## src/rtl/digitos_pkg.sv

```systemverilog
// rtl/digitos_pkg.sv - shared digit-code constants and converter state encoding
package digitos_pkg;

    localparam int          DIG_W      = 5;
    localparam logic [4:0]  DIG_BLANCO = 5'd16;
    localparam logic [4:0]  DIG_ERROR  = 5'd17;
    localparam logic [9:0]  VALOR_MAX  = 10'd999;

    typedef enum logic [1:0] {
        ST_IDLE   = 2'd0,
        ST_SHIFT  = 2'd1,
        ST_FORMAT = 2'd2
    } estado_t;

    // Widens a BCD nibble into a displayable digit code.
    function automatic logic [DIG_W-1:0] nib_a_dig(input logic [3:0] nib);
        return {1'b0, nib};
    endfunction

endpackage

```

## src/rtl/bcd_ajuste3.sv

```systemverilog
// rtl/bcd_ajuste3.sv - double-dabble correction cell: add 3 when the nibble is 5 or more
module bcd_ajuste3 (
    input  logic [3:0] i_nib,
    output logic [3:0] o_nib
);

    always_comb begin
        o_nib = i_nib;
        if (i_nib >= 4'd5) begin
            o_nib = i_nib + 4'd3;
        end
    end

endmodule

```

## src/rtl/bin_a_digitos.sv

```systemverilog
// rtl/bin_a_digitos.sv - sequential binary-to-digit-code converter (units, tens, hundreds)
import digitos_pkg::*;

module bin_a_digitos (
    input  logic             clk,
    input  logic             rst,
    input  logic             start,
    input  logic [9:0]       valor,
    output logic             busy,
    output logic             done,
    output logic [DIG_W-1:0] u,
    output logic [DIG_W-1:0] d,
    output logic [DIG_W-1:0] c
);

    estado_t     r_estado;
    logic [9:0]  r_bin;
    logic [11:0] r_bcd;
    logic [3:0]  r_cnt;
    logic        r_err;
    logic        r_busy;
    logic        r_done;
    logic [4:0]  r_u;
    logic [4:0]  r_d;
    logic [4:0]  r_c;

    logic [11:0] w_bcd_adj;

    bcd_ajuste3 u_adj_u (.i_nib(r_bcd[3:0]),  .o_nib(w_bcd_adj[3:0]));
    bcd_ajuste3 u_adj_d (.i_nib(r_bcd[7:4]),  .o_nib(w_bcd_adj[7:4]));
    bcd_ajuste3 u_adj_c (.i_nib(r_bcd[11:8]), .o_nib(w_bcd_adj[11:8]));

    always_ff @(posedge clk) begin
        if (rst) begin
            r_estado <= ST_IDLE;
            r_bin    <= '0;
            r_bcd    <= '0;
            r_cnt    <= '0;
            r_err    <= 1'b0;
            r_busy   <= 1'b0;
            r_done   <= 1'b0;
            r_u      <= DIG_BLANCO;
            r_d      <= DIG_BLANCO;
            r_c      <= DIG_BLANCO;
        end else begin
            r_done <= 1'b0;
            case (r_estado)
                ST_IDLE: begin
                    if (start) begin
                        r_bin    <= valor;
                        r_bcd    <= '0;
                        r_cnt    <= '0;
                        // Overflow is judged on the binary input; BCD bits above 999 are lost.
                        r_err    <= (valor > VALOR_MAX);
                        r_busy   <= 1'b1;
                        r_estado <= ST_SHIFT;
                    end
                end
                ST_SHIFT: begin
                    {r_bcd, r_bin} <= {w_bcd_adj, r_bin} << 1;
                    r_cnt <= r_cnt + 4'd1;
                    if (r_cnt == 4'd9) begin
                        r_estado <= ST_FORMAT;
                    end
                end
                ST_FORMAT: begin
                    if (r_err) begin
                        r_u <= DIG_ERROR;
                        r_d <= DIG_ERROR;
                        r_c <= DIG_ERROR;
                    end else begin
                        r_u <= nib_a_dig(r_bcd[3:0]);
                        r_d <= (r_bcd[11:4] == 8'd0) ? DIG_BLANCO : nib_a_dig(r_bcd[7:4]);
                        r_c <= (r_bcd[11:8] == 4'd0) ? DIG_BLANCO : nib_a_dig(r_bcd[11:8]);
                    end
                    r_done   <= 1'b1;
                    r_busy   <= 1'b0;
                    r_estado <= ST_IDLE;
                end
                default: begin
                    r_busy   <= 1'b0;
                    r_estado <= ST_IDLE;
                end
            endcase
        end
    end

    assign busy = r_busy;
    assign done = r_done;
    assign u    = r_u;
    assign d    = r_d;
    assign c    = r_c;

endmodule

```

## config.mk

```make
export PLATFORM = ihp-sg13g2
export DESIGN_NAME = bin_a_digitos
export DESIGN_NICKNAME = d
export VERILOG_FILES = /design/src/rtl/digitos_pkg.sv /design/src/rtl/bcd_ajuste3.sv /design/src/rtl/bin_a_digitos.sv
export SDC_FILE = /design/constraint.sdc
export NUM_CORES = 1
export LEC_CHECK = 0
export BUFFER_PORTS_ARGS = -buffer_cell sg13g2_buf_2
export CORE_UTILIZATION = 55
export DETAILED_ROUTE_END_ITERATION = 6
export PLACE_DENSITY = 0.81
export RECOVER_POWER = 100
export SETUP_SLACK_MARGIN = 0.02
export SLEW_MARGIN = 5
export SYNTH_ARGS = -nofsm -noshare
export SYNTH_HDL_FRONTEND = slang
export SYNTH_SLANG_ARGS = --single-unit
```

## constraint.sdc

```tcl
create_clock -name clk -period 2.2 [get_ports clk]
set_clock_uncertainty 0.2 [all_clocks]
set_input_delay 0.22 -clock clk [delete_from_list [all_inputs] [get_ports clk]]
set_output_delay 0.22 -clock clk [all_outputs]
set_load 0.01 [all_outputs]
```

## ihp-sg13g2_excerpts/config.mk

```make
# Some lines of ihp-sg13g2/config.mk
# The design's config.mk overrides what is set with ?=.
export DONT_USE_CELLS += \
sg13g2_lgcp_1 \
sg13g2_sighold \
sg13g2_slgcp_1 \
sg13g2_dfrbp_2
export MIN_ROUTING_LAYER    ?= Metal2
export MAX_ROUTING_LAYER    ?= Metal5
```

## ihp-sg13g2_excerpts/tech.lef

```lef
# Some lines of ihp-sg13g2/lef/sg13g2_tech.lef
LAYER Metal2
  TYPE ROUTING ;
  DIRECTION VERTICAL ;
  PITCH 0.48 ;
  WIDTH 0.20 ;
END Metal2
LAYER Metal3
  TYPE ROUTING ;
  DIRECTION HORIZONTAL ;
  PITCH 0.42 ;
  WIDTH 0.20 ;
END Metal3
LAYER Metal4
  TYPE ROUTING ;
  DIRECTION VERTICAL ;
  PITCH 0.48 ;
  WIDTH 0.20 ;
END Metal4
LAYER Metal5
  TYPE ROUTING ;
  DIRECTION HORIZONTAL ;
  PITCH 0.42 ;
  WIDTH 0.20 ;
END Metal5
# Some lines of ihp-sg13g2/lef/sg13g2_stdcell.lef
SITE CoreSite
  CLASS CORE ;
  SIZE 0.48 BY 3.78 ;
END CoreSite
```

## ihp-sg13g2_excerpts/setRC.tcl

```tcl
# Some lines of ihp-sg13g2/setRC.tcl
# kohm/um and pF/um, for estimates until the routed wires are extracted.
set_layer_rc -layer Metal2 -resistance 2.53519E-03 -capacitance 1.69121E-04
set_layer_rc -layer Metal3 -resistance 1.54329E-03 -capacitance 1.82832E-04
set_layer_rc -layer Metal4 -resistance 6.31424E-04 -capacitance 1.66454E-04
set_layer_rc -layer Metal5 -resistance 6.84051E-04 -capacitance 8.57431E-05
set_wire_rc -signal -resistance 2.07259E-03 -capacitance 1.73072E-04
set_wire_rc -clock -resistance 2.48603E-03 -capacitance 1.44812E-04
```

## ihp-sg13g2_excerpts/cells.lib

```liberty
/* An excerpt, not the whole library; the values are those that the flow read. Cells: for some kinds
   of gate, the type with the most instances after synthesis of run 1. Some cells of the worst setup
   path after layout of run 1 are included. Some of that path's arcs have their delay table, with
   only the index points near the path's slews and loads. Where several tables fit an arc's edges,
   the slowest sets its delay; tables that set no delay on this path are left out. Further tables
   are examples, with their first few index points only. Everything else is left out. */
/* ihp-sg13g2/lib/sg13g2_stdcell_typ_1p20V_25C.lib */
library (sg13g2_stdcell_typ_1p20V_25C) {
  delay_model : table_lookup;
  capacitive_load_unit (1,pf);
  leakage_power_unit : "1pW";
  time_unit : "1ns";
  voltage_unit : "1V";
  nom_temperature : 25;
  nom_voltage : 1.2;
  operating_conditions (sg13g2_stdcell_typ_1p20V_25C) {
    process : 1;
    temperature : 25;
    voltage : 1.2;
  }
  lu_table_template (TIMING_DELAY_7x7ds1) {
    variable_1 : input_net_transition;
    variable_2 : total_output_net_capacitance;
  }
  power_lut_template (passive_POWER_7x1ds1) {
    variable_1 : input_transition_time;
  }
  cell (sg13g2_a21oi_1) {
    area : 9.072;
    cell_leakage_power : 114.477;
    pin (Y) {
      direction : "output";
      function : "!((A1*A2)+B1)";
      timing () {
        related_pin : "B1";
        timing_sense : negative_unate;
        timing_type : combinational;
        when : "(A1 * !A2)";
        cell_fall (TIMING_DELAY_7x7ds1) {
          index_1 ("0.0966, 0.174, 0.3294");
          index_2 ("0.001, 0.0234");
          values ( \
            "0.0440485, 0.120523", \
            "0.0556424, 0.155019", \
            "0.0705636, 0.206756" \
          );
        }
      }
    }
    pin (A1) {
      direction : "input";
      capacitance : 0.00301392;
    }
    pin (A2) {
      direction : "input";
      capacitance : 0.00304949;
    }
    pin (B1) {
      direction : "input";
      capacitance : 0.00287829;
    }
  }
  cell (sg13g2_buf_1) {
    area : 7.2576;
    pin (X) {
      direction : "output";
      function : "A";
      timing () {
        related_pin : "A";
        timing_sense : positive_unate;
        timing_type : combinational;
        cell_rise (TIMING_DELAY_7x7ds1) {
          index_1 ("0.0186, 0.0966, 0.174");
          index_2 ("0.0234, 0.039");
          values ( \
            "0.115315, 0.158891", \
            "0.149228, 0.192875", \
            "0.170779, 0.214343" \
          );
        }
      }
    }
    pin (A) {
      direction : "input";
      capacitance : 0.00226339;
    }
  }
  cell (sg13g2_dfrbpq_1) {
    area : 48.9888;
    cell_leakage_power : 510.516;
    pin (Q) {
      direction : "output";
      function : "IQ";
      timing () {
        related_pin : "CLK";
        timing_sense : non_unate;
        timing_type : rising_edge;
        cell_fall (TIMING_DELAY_7x7ds1) {
          index_1 ("0.0186, 0.0966, 0.174");
          index_2 ("0.001, 0.0234, 0.039");
          values ( \
            "0.154285, 0.209118, 0.243731", \
            "0.191894, 0.246853, 0.281603", \
            "0.217177, 0.272107, 0.306819" \
          );
        }
      }
    }
    pin (CLK) {
      direction : "input";
      capacitance : 0.00276968;
      internal_power () {
        rise_power (passive_POWER_7x1ds1) {
          index_1 ("0.0186, 0.0966");
          values ( \
            "0.0110468, 0.0106605" \
          );
        }
      }
    }
    pin (D) {
      direction : "input";
      capacitance : 0.00141962;
    }
    pin (RESET_B) {
      direction : "input";
      capacitance : 0.00508666;
    }
    ff (IQ,IQN) {
      clear : "RESET_B'";
      clocked_on : "CLK";
      next_state : "D";
    }
  }
  cell (sg13g2_nand2_1) {
    area : 7.2576;
    cell_leakage_power : 81.2456;
    pin (Y) {
      direction : "output";
      function : "!(A*B)";
      timing () {
        related_pin : "B";
        timing_sense : negative_unate;
        timing_type : combinational;
        cell_rise (TIMING_DELAY_7x7ds1) {
          index_1 ("0.0186, 0.0966");
          index_2 ("0.0234, 0.039");
          values ( \
            "0.090237, 0.133536", \
            "0.133473, 0.178013" \
          );
        }
      }
    }
    pin (A) {
      direction : "input";
      capacitance : 0.00288593;
    }
    pin (B) {
      direction : "input";
      capacitance : 0.00297812;
    }
  }
  cell (sg13g2_nor2_1) {
    area : 7.2576;
    cell_leakage_power : 82.9235;
    pin (Y) {
      direction : "output";
      function : "!(A+B)";
    }
    pin (A) {
      direction : "input";
      capacitance : 0.00304068;
    }
    pin (B) {
      direction : "input";
      capacitance : 0.00291906;
    }
  }
  cell (sg13g2_or2_2) {
    area : 10.8864;
    pin (X) {
      direction : "output";
      function : "(A+B)";
      timing () {
        related_pin : "A";
        timing_sense : positive_unate;
        timing_type : combinational;
        cell_fall (TIMING_DELAY_7x7ds1) {
          index_1 ("0.0186, 0.0966, 0.174");
          index_2 ("0.001, 0.0468, 0.078");
          values ( \
            "0.120569, 0.199018, 0.236608", \
            "0.151225, 0.230196, 0.268125", \
            "0.174911, 0.254961, 0.293035" \
          );
        }
      }
    }
    pin (A) {
      direction : "input";
      capacitance : 0.00245609;
    }
    pin (B) {
      direction : "input";
      capacitance : 0.00228363;
    }
  }
}
```

== Yosys cells after proc, flatten, opt, wreduce, memory -nomap -nowiden ==
Index checks and enable logic that the tools add are counted.
Storage, ports and cells
  logic and storage cells: 52
  output and inout port bits: 17
  register bits: 46
  input bits: 13
Operators by class
  muxes and demuxes: 20
  bitwise logic cells: 1
  $add $sub $neg: 4
  $lt $le $gt $ge: 4
  equality and inequality tests: 5
  reductions and logical operators: 8
Operator list (count)
  5-bit two-way mux: 5
  12-bit case mux with 2 select lines: 1
  10-bit case mux with 2 select lines: 1
  4-bit by 3-bit greater-or-equal comparator with 1-bit output, second input constant: 3
  12-bit two-way mux: 1
  4-bit two-way mux: 3
  10-bit greater-than comparator, second input constant: 1
  10-bit two-way mux: 1
  4-bit by 2-bit adder with 4-bit output, second input constant: 2
  8-bit logical NOT: 1
  4-bit case mux with 2 select lines: 1
  2-bit AND reduction: 4
  4-bit by 1-bit adder with 4-bit output, second input constant: 1
  4-bit == test, second input constant: 1
  4-bit logical NOT: 1
  2-bit two-way mux: 2
  2-bit inequality test, second input constant: 2
  2-bit case mux with 2 select lines: 1
  3-bit by 2-bit adder with 3-bit output, second input constant: 1
  3-bit two-way mux: 1
  2-bit by 1-bit == test with 1-bit output, second input constant: 1
  2-bit == test, second input constant: 1
  2-bit logical NOT: 1
  1-bit two-way mux: 2
  other kinds (3): 3

== Depth between registers and ports, before layout ==
Gate-level depths: netlist of run 1.
  word-level depth: 3
  mapped depth: 6

== Hierarchy ==
A second synthesis of run 1 with hierarchy kept.
Unflattened totals
  cells, all modules: 241
  area, all modules: 4314.0 µm²
By module, submodules not included
  bin_a_digitos: area an instance 3884.1 µm², instances 1, cells each 202
  bcd_ajuste3: area an instance 143.3 µm², instances 3, cells each 13

== Least setup slack after synthesis of run 1 ==
Ideal clock, no wire load.
  path type: register to register
  start point: register r_estado[1]
  end point: register r_bcd[7]
  required time: 1882 ps
  stages on the path, launching flop included: 6
  library setup time: 118 ps
  path slack: 1159 ps
  arrival time: 724 ps
  buffers on the path: 1
  cell sequence: dfrbpq_1 -> nand2b_2 -> buf_2 -> nor4_1 -> o21ai_1 -> nand2_1
Between the ends
  word-level cells in the longest chain between the ends: 3
  elaborated cells on any way between the ends: 6
  classes of those cells: eq/ne: 2; mux: 1; reduce/logical: 3
RTL lines
  start, declared: RTL line bin_a_digitos.sv:16  | estado_t r_estado;
  start signal, assigned: RTL line bin_a_digitos.sv:35  | r_estado <= ST_IDLE;
  start signal, assigned: RTL line bin_a_digitos.sv:56  | r_estado <= ST_SHIFT;
  start signal, assigned: RTL line bin_a_digitos.sv:63  | r_estado <= ST_FORMAT;
  2-bit by 1-bit == test with 1-bit output or 2-bit logical NOT (tied branches): RTL line bin_a_digitos.sv:47  | case (r_estado)
  2-bit nonzero test (no source line) or 2-bit inequality test (tied branches)
  2-bit AND reduction (no source line)
  end signal, assigned: RTL line bin_a_digitos.sv:60  | {r_bcd, r_bin} <= {w_bcd_adj, r_bin} << 1;
  end, declared: RTL line bin_a_digitos.sv:18  | logic [11:0] r_bcd;
Parallel ways exist; a longest one is shown, timed or not.
A chain may end at the register's enable or synchronous reset.

== Worst setup path after layout of run 1 ==
  start point: register r_estado[0]
  end point: register r_bin[8]
Between the ends
  word-level cells in the longest chain between the ends: 3
  elaborated cells on any way between the ends: 6
  classes of those cells: eq/ne: 2; mux: 1; reduce/logical: 3
RTL lines
  2-bit by 1-bit == test with 1-bit output or 2-bit logical NOT (tied branches): RTL line bin_a_digitos.sv:47
  2-bit nonzero test (no source line) or 2-bit inequality test (tied branches)
  2-bit AND reduction (no source line)
  end signal, assigned: RTL line bin_a_digitos.sv:50  | r_bin <= valor;
  end signal, assigned: RTL line bin_a_digitos.sv:60
  end, declared: RTL line bin_a_digitos.sv:17  | logic [9:0] r_bin;
Parallel ways exist; a longest one is shown, timed or not.

== Use of the excerpt's cells after synthesis of run 1 ==
Instances and area
  dfrbpq_1: count 46, area of all instances 2253.5 µm²
  a21oi_1: count 31, area of all instances 281.2 µm²
  nand2_1: count 31, area of all instances 225.0 µm²
  nor2_1: count 26, area of all instances 188.7 µm²
  buf_1: count 5, area of all instances 36.3 µm²
  or2_2: count 1, area of all instances 10.9 µm²
  other types (23): count 101, area of all instances 1130.0 µm²
  total: count 241, area of all instances 4125.6 µm²

== Slew, load and delay along the final worst setup path of run 1 ==
With extracted wires. A load is pins plus wire; the timer also models wire resistance, so a delay can differ from the table's value at that load.
Launch
  path type: register to register
  launch clock arrival: 0.2264 ns
Arcs
  dfrbpq_1: pins CLK -> Q, edges rise -> fall, wire delay to the input 0.0000 ns, input transition 0.0427 ns, load 0.0351 pF, arc delay 0.2463 ns
  or2_2: pins A -> X, edges fall -> fall, wire delay to the input 0.0007 ns, input transition 0.1128 ns, load 0.0136 pF, arc delay 0.1779 ns
  nand2_1: pins B -> Y, edges fall -> rise, wire delay to the input 0.0001 ns, input transition 0.0478 ns, load 0.0274 pF, arc delay 0.1173 ns
  buf_1: pins A -> X, edges rise -> rise, wire delay to the input 0.0004 ns, input transition 0.1236 ns, load 0.0300 pF, arc delay 0.1751 ns
  buf_1: pins A -> X, edges rise -> rise, wire delay to the input 0.0003 ns, input transition 0.1284 ns, load 0.0306 pF, arc delay 0.1780 ns
  a21oi_1: pins B1 -> Y, edges rise -> fall, wire delay to the input 0.0002 ns, input transition 0.1310 ns, load 0.0044 pF, arc delay 0.0622 ns
  a221oi_1: pins B2 -> Y, edges fall -> rise, wire delay to the input 0.0000 ns, input transition 0.0592 ns, load 0.0035 pF, arc delay 0.1448 ns
End of the path
  arrival time: 1.3297 ns
  required time: 2.0856 ns
  path slack: 0.7559 ns

==> results of run 1 <==
-- cell type report --
type,instances,area [um2],area share
multi-input combinational,170,1600,0.328
tie,46,334,0.0686
clock inverter,2,10.9,0.00224
sequential,46,2250,0.463
timing repair buffer,52,481,0.0988
clock buffer,9,131,0.0268
inverter,11,59.9,0.0123
-- through the flow --
step                       util  worst slack, ps  instance area [um2]  total power [uW]  hold slack, ps
after global routing      0.681              601                 4870              1610            5.07
after global placement    0.649              850                 4640              1240            82.2
after detailed placement  0.649              799                 4640              1250            86.7
after CTS                 0.689              789                 4920              1580            11.6
final                     0.681              756                 4870              1560            17.0
after floorplan               -             1160                 4450              1230            65.2
-- critical path: stages, from the launching register on --
cell      delay, ps
dfrbpq_1        250
or2_2           180
nand2_1         120
buf_1           180
buf_1           180
a21oi_1          60
a221oi_1        140
-- cell usage after synthesis (4+ instances only) --
cell type / number / area [um2]
o21ai_1: 13 / 118
nand2_1: 31 / 225
or2_1: 6 / 54.4
nand3b_1: 10 / 127
nand3_1: 4 / 36.3
nor2_1: 26 / 189
nor3_1: 8 / 72.6
buf_1: 5 / 36.3
buf_8: 5 / 118
dfrbpq_1: 46 / 2250
a221oi_1: 8 / 116
inv_1: 11 / 59.9
a21oi_1: 31 / 281
a22oi_1: 9 / 97.6
-- how the worst max path moves through the flow --
stage                     to         from  cells after the start  slack (ps)
global route        r_bin[8]  r_estado[0]                      6         600
global placement    r_bin[7]        start                      7         850
detailed placement  r_bin[8]        start                      7         800
CTS                 r_bin[8]  r_estado[0]                      6         790
finish              r_bin[8]  r_estado[0]                      6         760
floorplan           r_bcd[7]  r_estado[1]                      5        1160
-- placed cells by master (no fill, tap or decap), types with 3 or more instances in the layout --
cell / count
dfrbpq_1: 46
tiehi: 46
nand2_1: 32
a21oi_1: 31
buf_1: 31
nor2_1: 26
inv_1: 13
o21ai_1: 13
buf_2: 12
nand3b_1: 10
a22oi_1: 9
buf_4: 9
dlygate4sd3_1: 9
nor3_1: 8
a221oi_1: 8
or2_1: 6
nor2b_1: 4
nand3_1: 4
nand2b_1: 3
mux2_1: 3
nor4_1: 3
nand4_1: 3
-- power by group through the flow --
stage | clock [uW] | combinational [uW] | sequential, uW
after floorplan | 0 | 68.0 | 1170
after global placement | 0 | 75.5 | 1170
after detailed placement | 0 | 76.7 | 1170
after CTS | 335 | 86.4 | 1150
after global routing | 361 | 97.4 | 1150
final | 323 | 85.5 | 1150
-- timing repair --
| item | CTS | global route |
|---|---|---|
| hold endpoints to repair | 9 | 0 |
| hold buffers | 9 | 0 |
| endpoints found under the setup margin | 0 | 0 |
-- layer usage --
layer / up-vias / global-route usage
Metal2: 761 / 0.183
Metal5: - / 0
Metal1: 1020 / -
Metal4: 0 / 0.00322
Metal3: 57 / 0.0925
-- logic make-up after synthesis --
kind of cell	share of synthesized area
AOI/OAI and AO/OA	0.155
DFF	0.546
other	0.00176
and+or+nand+nor	0.218
buffers and inverters	0.0585
xor gates and xnor gates	0.00704
muxes	0.0132
-- flip-flops by register name, indices dropped and copies added (netlist names) --
register / count
r_bcd: 12
r_bin: 10
c: 5
d: 5
u: 5
r_cnt: 4
r_estado: 2
busy: 1
done: 1
r_err: 1
==> results.txt, run 1 <==
Status: complete, no violations
Final period utilization: 0.656
Period minus WS final: 1440 ps
Clock-pin slew on the worst setup and hold paths: 40 ps
Beginning of the worst hold path: rst
Clk buf depth: 2
All-Layer GR Usage: 0.0669
Fill cell count: 378
Clock power frac: 0.207
DR WL Metal3: 2680 um
Max-cap violations: 0
RD Place Congestion: 0.498
Resized Gates After CTS: 0
DR pass1 iterations: 4
Fraction of layout cells with a size suffix above 1: 0.0685
Residual DRC count: 0
Fmax: 692 MHz
Vias in the first global route: 1,845
Synth cell types: 29
Total number of vias: 1,838
CP Capture Type: register
Inst Count DP: 316
P per Cell Area: 321 mW/mm2
DR vias/cell: 5.47
# setup viols final: 0
Mean post-synth cell area: 17.1 um2
FF-to-FF setup slack: 760 ps
Detail Route Antenna Nets: 0
Synthesis-to-layout area growth: 17.9%
Cts bufs inserted: 9
Inserted Diodes: 0
Primary FF master, synth: dfrbpq_1
# nets final: 349
Worst skew pair latency: 230 ps
RSZ-0062 raised after global routing: false
I/O pin cnt: 30
WL Metal4: 355 um
Reg2reg end: r_bin[8]
Worst Path Required: 2090 ps
Pleak: 0.158 uW
Hold path endpoint: d[0]
Combinational share of power: 0.055
Crit-path max FO: 8
Tap cells: 0
Post-CTS setup buffers: 0
Routed Metal2 length: 3600 um
Mapped Area: 0.00413 mm2
Die area: 0.0148 mm2
DR WL/cell: 19.7 um
Starting density of the core: 0.577
Die Span Y: 122 um
First-pass GRT wire length: 11,000 um
Clk sink count: 46
Hold depth: 2
Critical Path Start Type: register
Final Hold Fails: 0
Synthesis-stage register bit count: 46
Actual slew at the worst max-slew pin: 370 ps
Top layer in use: Metal4
Post-synthesis sequential area ratio: 0.546
Core footprint: 0.00715 mm2
Site Rows: 22
Reg power frac: 0.739
WS Path Type: reg2reg
Internal power: 1330 uW
Die width: 122 um
H-tree lvl count: 3
Estimated wirelength of the detail-placed design: 5100 um
FF-to-FF path depth: 6
Switching power: 230 uW
CTS tree: done
Clock root cell: buf_4
Grt ovf: 0
Slew HR: 0.852
Worst vdd ir: 2.50 mV
Pin count of the biggest net entering global routing: 9
I/O Buffers: 29
Initial antenna violation count: 0
Detailed Route WL: 6630 um
Slew Limit Fails: 0
Pins over their fanout limit: 0
Crit path DAT: 1330 ps
Crit Reg-Reg Startpoint: r_estado[0]
Layout Cells excl Fill: 336
Hold Crit Class: in2reg
Post-Route Setup TNS: 0 ps
Sw Share: 0.147
Mapped Cells: 241
Synth warn: 1
Iter 0 DRT Violations: 108
Power figures use the tool's default switching activity.
==> run 2: changes to the inputs <==
- ABC_AREA: unset -> 1
- CORE_UTILIZATION: 55 -> 51
- PLACE_DENSITY: 0.81 -> 0.8
- clock period: 2.2 -> 1.2 ns (I/O delays scaled with it)
==> run 2 against run 1 <==
Net effect:
- clock power is 85% higher
- cell count is 9.5% higher
- non-clock buffer count increased by 7
- via count rose by 1.5%
- flip-flop and latch count did not move
- clock-buffer cell count is the same
- register-to-register slack lost 650 ps
- first-iteration DRC count shrank 54%
- total power is 89% higher
- die area increased by 3.9%
- highest routed layer unchanged
==> results.txt, run 2 <==
Mean post-synth cell area: 15.4 um2 (-10%)
Fraction of layout cells with a size suffix above 1: 0.103 (+0.0348)
Critical path depth in cells: 5 (-1)
DR WL/cell: 17.8 um (-9.8%)
I/O Buffers: 29 (unchanged)
Mapped Cells: 262 (+8.7%)
FF-to-FF setup slack: 110 ps (-650 ps)
Most frequent cells in the layout: nand2_1 (55), tiehi (46), dfrbpq_1 (45)
Biggest register: r_bcd
Vias in the first global route: 1,886 (+2.2%)
DR WL Metal3: 2720 um (+1.5%)
Worst vdd ir: 7.06 mV (+180%)
Largest register FFs: 12 (unchanged)
Max-cap violations: 0 (unchanged)
Slew HR: 0.938 (+0.0858)
Initial antenna violation count: 0 (unchanged)
Critical path capture point: u[3]
Delay-heaviest family, CP: buffers and inverters
CTS tree: done
P per Cell Area: 588 mW/mm2 (+83%)
Detailed Route WL: 6550 um (-1.3%)
Synthesis-to-layout area growth: 24.2%
Pins over their fanout limit: 0 (unchanged)
DR vias/cell: 5.07 (-7.4%)
Site Rows: 23 (+4.5%)
Ranking of synthesized cells by area: dfrbpq_1 (56%), nand2_1 (9.9%), o21ai_1 (6.3%), a21oi_1 (5.6%), inv_1 (3.9%)
Synthesis-stage register bit count: 46 (unchanged)
Pin count of the biggest net entering global routing: 9 (unchanged)
Die width: 124 um (+1.9%)
FF-to-FF path depth: 6 (unchanged)
All-Layer GR Usage: 0.0625 (-0.00436)
WL Metal4: 269 um (-24%)
Actual slew at the worst max-slew pin: 155 ps (-215 ps)
Synth cell types: 25 (-14%)
RD Place Congestion: 0.508 (+2.0%)
Post-CTS setup buffers: 0 (unchanged)
Crit Reg-Reg Startpoint: r_estado[1]
Clk buf depth: 2 (unchanged)
Grt ovf: 0 (unchanged)
Cell taking the most area after synthesis: dfrbpq_1
Post-synthesis sequential area ratio: 0.559 (+0.0125)
Worst skew pair latency: 220 ps (about the same)
Crit path buf inv count: 4 (+2)
Post-Route Setup TNS: 0 ps (unchanged)
# setup viols final: 0 (unchanged)
Critical Path Start Type: input port
# nets final: 381 (+9.2%)
Iter 0 DRT Violations: 50 (-54%)
WS Path Type: in2reg
Final period utilization: 0.934
Most frequent cells after synthesis: nand2_1 (55), dfrbpq_1 (46), inv_1 (29)
CP Capture Type: register
Worst Path Required: 1100 ps (-990 ps)
Pleak: 0.188 uW (+19%)
Crit-path max FO: 8 (unchanged)
Crit path launch: rst
I/O pin cnt: 30 (unchanged)
Die area: 0.0154 mm2 (+3.9%)
Core footprint: 0.00768 mm2 (+7.5%)
Estimated wirelength of the detail-placed design: 5070 um (-0.59%)
Clock root cell: buf_4
Total number of vias: 1,865 (+1.5%)
Inserted Diodes: 0 (unchanged)
Detail Route Antenna Nets: 0 (unchanged)
Commonest non-fill, non-tap cell in the layout: nand2_1
RSZ-0062 raised after global routing: false
Pwr Total: 2950 uW (+89%)
Top flop regs: r_bcd x12, r_bin x10
Cells along the critical path: dlygate4sd3_1, buf_2, buf_1, buf_1, nor2_1
Starting density of the core: 0.525 (-0.0522)
Hold Crit Class: in2reg
H-tree lvl count: 3 (unchanged)
Slowest CP cell: dlygate4sd3_1
Slew Limit Fails: 0 (unchanged)
First-pass GRT wire length: 11,000 um (about the same)
Status: complete, no violations
Synth warn: 1 (unchanged)
Clock-pin slew on the worst setup and hold paths: 50 ps (about the same)
Primary FF master, synth: dfrbpq_1
Final Hold Fails: 0 (unchanged)
DR pass1 iterations: 4 (unchanged)
Die Span Y: 124 um (+1.9%)
Clk sink count: 46 (unchanged)
Reg2reg end: c[0]
Crit path DAT: 1030 ps (-300 ps)
Worst path max stage delay: 340 ps (+90 ps)
Residual DRC count: 0 (unchanged)
Post-synth top area share: 0.559 (+0.0125)
Mapped Area: 0.00403 mm2 (-2.2%)
Routed Metal2 length: 3560 um (-1.0%)
Period minus WS final: 1120 ps
Tap cells: 0 (unchanged)
Cts bufs inserted: 9 (unchanged)
Worst path most repeated cell: buf_1
Most frequent cell after synthesis: nand2_1
Fmax: 892 MHz
-- run 2: cell count changes after synthesis, sizes merged, moves of 6 or more --
cell,change
a21oi,-6
or2,-7
inv,+23
nand2,+24
nand3,+11
o21ai,+15
a221oi,-7
nand3b,-9
-- run 2: cells by family after synthesis --
| family | Yosys count | synth area share |
|---|---|---|
| and+or+nand+nor | 109 | 0.217 |
| AOI/OAI and AO/OA | 62 | 0.146 |
| DFF | 46 | 0.559 |
| buffers and inverters | 43 | 0.0729 |
| xor gates and xnor gates | 1 | 0.00360 |
| other | 1 | 0.00180 |
-- run 2: worst register-to-register path: cells and delay by family, from the launching register on --
kind,cells,stage delay [ps]
compound gates,1,80
buf+inv,3,350
flops,1,210
simple gates,2,120
-- run 2: metrics by stage --
stage	cells	instance area (um2)	setup WS, ps	utilization	hold slack, ps
after detailed placement	346	4720	58.2	0.614	86.7
after global routing	368	5010	12.0	0.652	56.4
after global placement	346	4720	128	0.614	80.2
final	368	5010	78.9	0.652	61.3
after floorplan	307	4360	204	-	31.4
after CTS	368	5040	30.4	0.656	39.4
-- run 2: routing by layer --
metal | vias up | GRT usage | share of wire
Metal1 | 1058 | - | -
Metal2 | 768 | 0.168 | 0.54
Metal3 | 39 | 0.0919 | 0.42
Metal4 | 0 | 0 | 0.041
Metal5 | - | 0 | 0
-- run 2: power by group --
part	total (uW)	internal, uW	switching (uW)
combinational	213	89.5	124
sequential	2140	2120	17.1
clock	598	280	317
total	2950	2490	458
-- run 2: worst min-delay path by stage --
stage                         from  endpoint  slack, ps  cells after the start
final                        start  r_cnt[2]         60                      5
after global routing         start  r_cnt[2]         60                      5
after CTS                    start  r_cnt[2]         40                      5
after detailed placement  r_bin[9]  r_bcd[0]         90                      2
after global placement    r_bin[9]  r_bcd[0]         80                      2
after floorplan           valor[8]     r_err         30                      2
-- run 2: final cells by class --
cell class,count,area (um2)
inverter,34,192
tie,46,334
sequential,46,2260
fill,400,2670
clock buffer,9,131
timing repair buffer,59,601
clock inverter,2,10.9
multi-input combinational,172,1490
-- run 2: repair_timing --
action / CTS / global route
hold buffers: 11 / 0
setup endpoints to repair: 0 / 12
hold endpoints to repair: 13 / 0
gates resized for setup: 0 / 4
==> run 3: changes to the inputs <==
- PLACE_DENSITY: 0.8 -> unset
- PLACE_DENSITY_LB_ADDON: unset -> 0.1
==> run 3 against run 2 <==
Net effect:
- hold slack got worse by 8.6 ps
- flip-flop and latch count is the same
- routed wire length is 1.3% lower
- critical path type unchanged
- largest cell class unchanged
==> results.txt, run 3 (same netlist as run 2, synthesis figures left out) <==
Most frequent cells in the layout: nand2_1 (55), dfrbpq_1 (46), tiehi (46)
Die width: 124 um (unchanged)
Largest register FFs: 12 (unchanged)
Top flop regs: r_bcd x12, r_bin x10
Starting density of the core: 0.525 (unchanged)
Layout Cells excl Fill: 372 (+1.1%)
Die Span Y: 124 um (unchanged)
DR pass1 iterations: 4 (unchanged)
Fill cell count: 420 (+5.0%)
# setup viols final: 0 (unchanged)
Beginning of the worst hold path: start
Inserted Diodes: 0 (unchanged)
Cts bufs inserted: 9 (unchanged)
Hold Crit Class: in2reg
Crit Reg-Reg Startpoint: r_estado[0]
RD Place Congestion: 0.474 (-6.7%)
Grt ovf: 0 (unchanged)
Status: complete, no violations
Hold path endpoint: r_cnt[2]
Tap cells: 0 (unchanged)
Total number of vias: 1,897 (+1.7%)
Clk buf depth: 2 (unchanged)
First-pass GRT wire length: 10,500 um (-4.1%)
DR vias/cell: 5.10 (+0.62%)
Period minus WS final: 1130 ps (+8.84 ps)
Crit-path max FO: 7 (-1)
RSZ-0062 raised after global routing: true
Final period utilization: 0.942 (+0.00737)
Critical Path Start Type: input port
I/O pin cnt: 30 (unchanged)
Worst vdd ir: 11.3 mV (+60%)
Initial antenna violation count: 0 (unchanged)
Core footprint: 0.00768 mm2 (unchanged)
Pwr Total: 2950 uW (about the same)
Detailed Route WL: 6460 um (-1.3%)
Biggest register: r_bcd
Fmax: 885 MHz (-0.78%)
Iter 0 DRT Violations: 83 (+66%)
Max-cap violations: 0 (unchanged)
P per Cell Area: 588 mW/mm2 (-0.11%)
Inst Count DP: 347 (+0.29%)
Clk sink count: 46 (unchanged)
Commonest non-fill, non-tap cell in the layout: nand2_1
I/O Buffers: 29 (unchanged)
Worst Path Required: 1100 ps (about the same)
Synthesis-to-layout area growth: 24.3% (about the same)
Clock root cell: buf_4
Fraction of layout cells with a size suffix above 1: 0.0995 (-0.00380)
FF-to-FF path depth: 7 (+1)
Final Hold Fails: 0 (unchanged)
Final core utilization: 0.653 (about the same)
Crit path DAT: 1030 ps (about the same)
H-tree lvl count: 3 (unchanged)
Hold_ws: 52.6 ps (-8.65 ps)
Slew HR: 0.924 (-0.0146)
Pin count of the biggest net entering global routing: 9 (unchanged)
Worst skew pair latency: 230 ps (about the same)
Vias in the first global route: 1,851 (-1.9%)
FF-to-FF setup slack: 80 ps (-30 ps)
CTS tree: done
CP Capture Type: register
All-Layer GR Usage: 0.0605 (-0.00204)
Pleak: 0.185 uW (-1.7%)
Site Rows: 23 (unchanged)
DR WL/cell: 17.4 um (-2.4%)
Die area: 0.0154 mm2 (unchanged)
Actual slew at the worst max-slew pin: 191 ps (+36.6 ps)
Residual DRC count: 0 (unchanged)
Estimated wirelength of the detail-placed design: 5030 um (-0.86%)
# nets final: 385 (+1.0%)
WS Path Type: in2reg
Hold depth: 5 (unchanged)
Slew Limit Fails: 0 (unchanged)
Reg2reg end: r_bcd[7]
Detail Route Antenna Nets: 0 (unchanged)
Clock-pin slew on the worst setup and hold paths: 40 ps (about the same)
Pins over their fanout limit: 0 (unchanged)
run 3: worst max-delay path, stage by stage:
cell and delay (ps):
dlygate4sd3_1 360, buf_2 120, inv_1 150, buf_1 150, nand3_1 90, o21ai_1 50
run 3: report_power, final:
group	total, uW	internal [uW]	switching, uW
clock network	600	280	320
registers	2130	2120	15.2
logic	212	88.4	124
run 3: worst max-delay path by stage:
stage                      startpoint   endpoint  slack [ps]  cells after the start
after CTS                         rst   r_bin[2]          40                      6
final                             rst   r_bcd[1]          70                      6
after floorplan           r_estado[0]   r_bcd[7]         200                      7
after detailed placement  r_estado[0]   r_bcd[7]          70                      7
after global routing      r_estado[0]  r_bcd[11]        -0.8                      7
after global placement    r_estado[0]   r_bcd[7]         120                      7
run 3: metal layers:
layer   up-vias  wire (um)  GRT usage
Metal3       40       2690     0.0906
Metal2      794       3560      0.161
Metal1     1063          -          -
Metal5        -          0          0
Metal4        0        212          0
run 3: stage by stage:
stage	setup TNS [ps]	setup slack [ps]	cell area, um2
floorplan	0	204	4360
global placement	0	120	4700
detailed placement	0	70.0	4700
CTS	0	41.4	5020
global route	-0.845	-0.845	5010
finish	0	70.1	5010
run 3: area by class of cell:
type                            instances  area, um2  area share
Clock buffer                            9        131      0.0261
Clock inverter                          2       10.9     0.00217
Inverter                               34        196      0.0391
Multi-Input combinational cell        172       1480       0.295
Sequential cell                        46       2250       0.450
Tie cell                               46        334      0.0666
Timing Repair Buffer                   63        610       0.122
run 3: what timing repair did:
action | in CTS | in global routing
gates resized for setup | 0 | 3
setup buffers | 0 | 3
endpoints found under the hold margin | 13 | 0
hold buffers | 11 | 0
endpoints found under the setup margin | 0 | 9
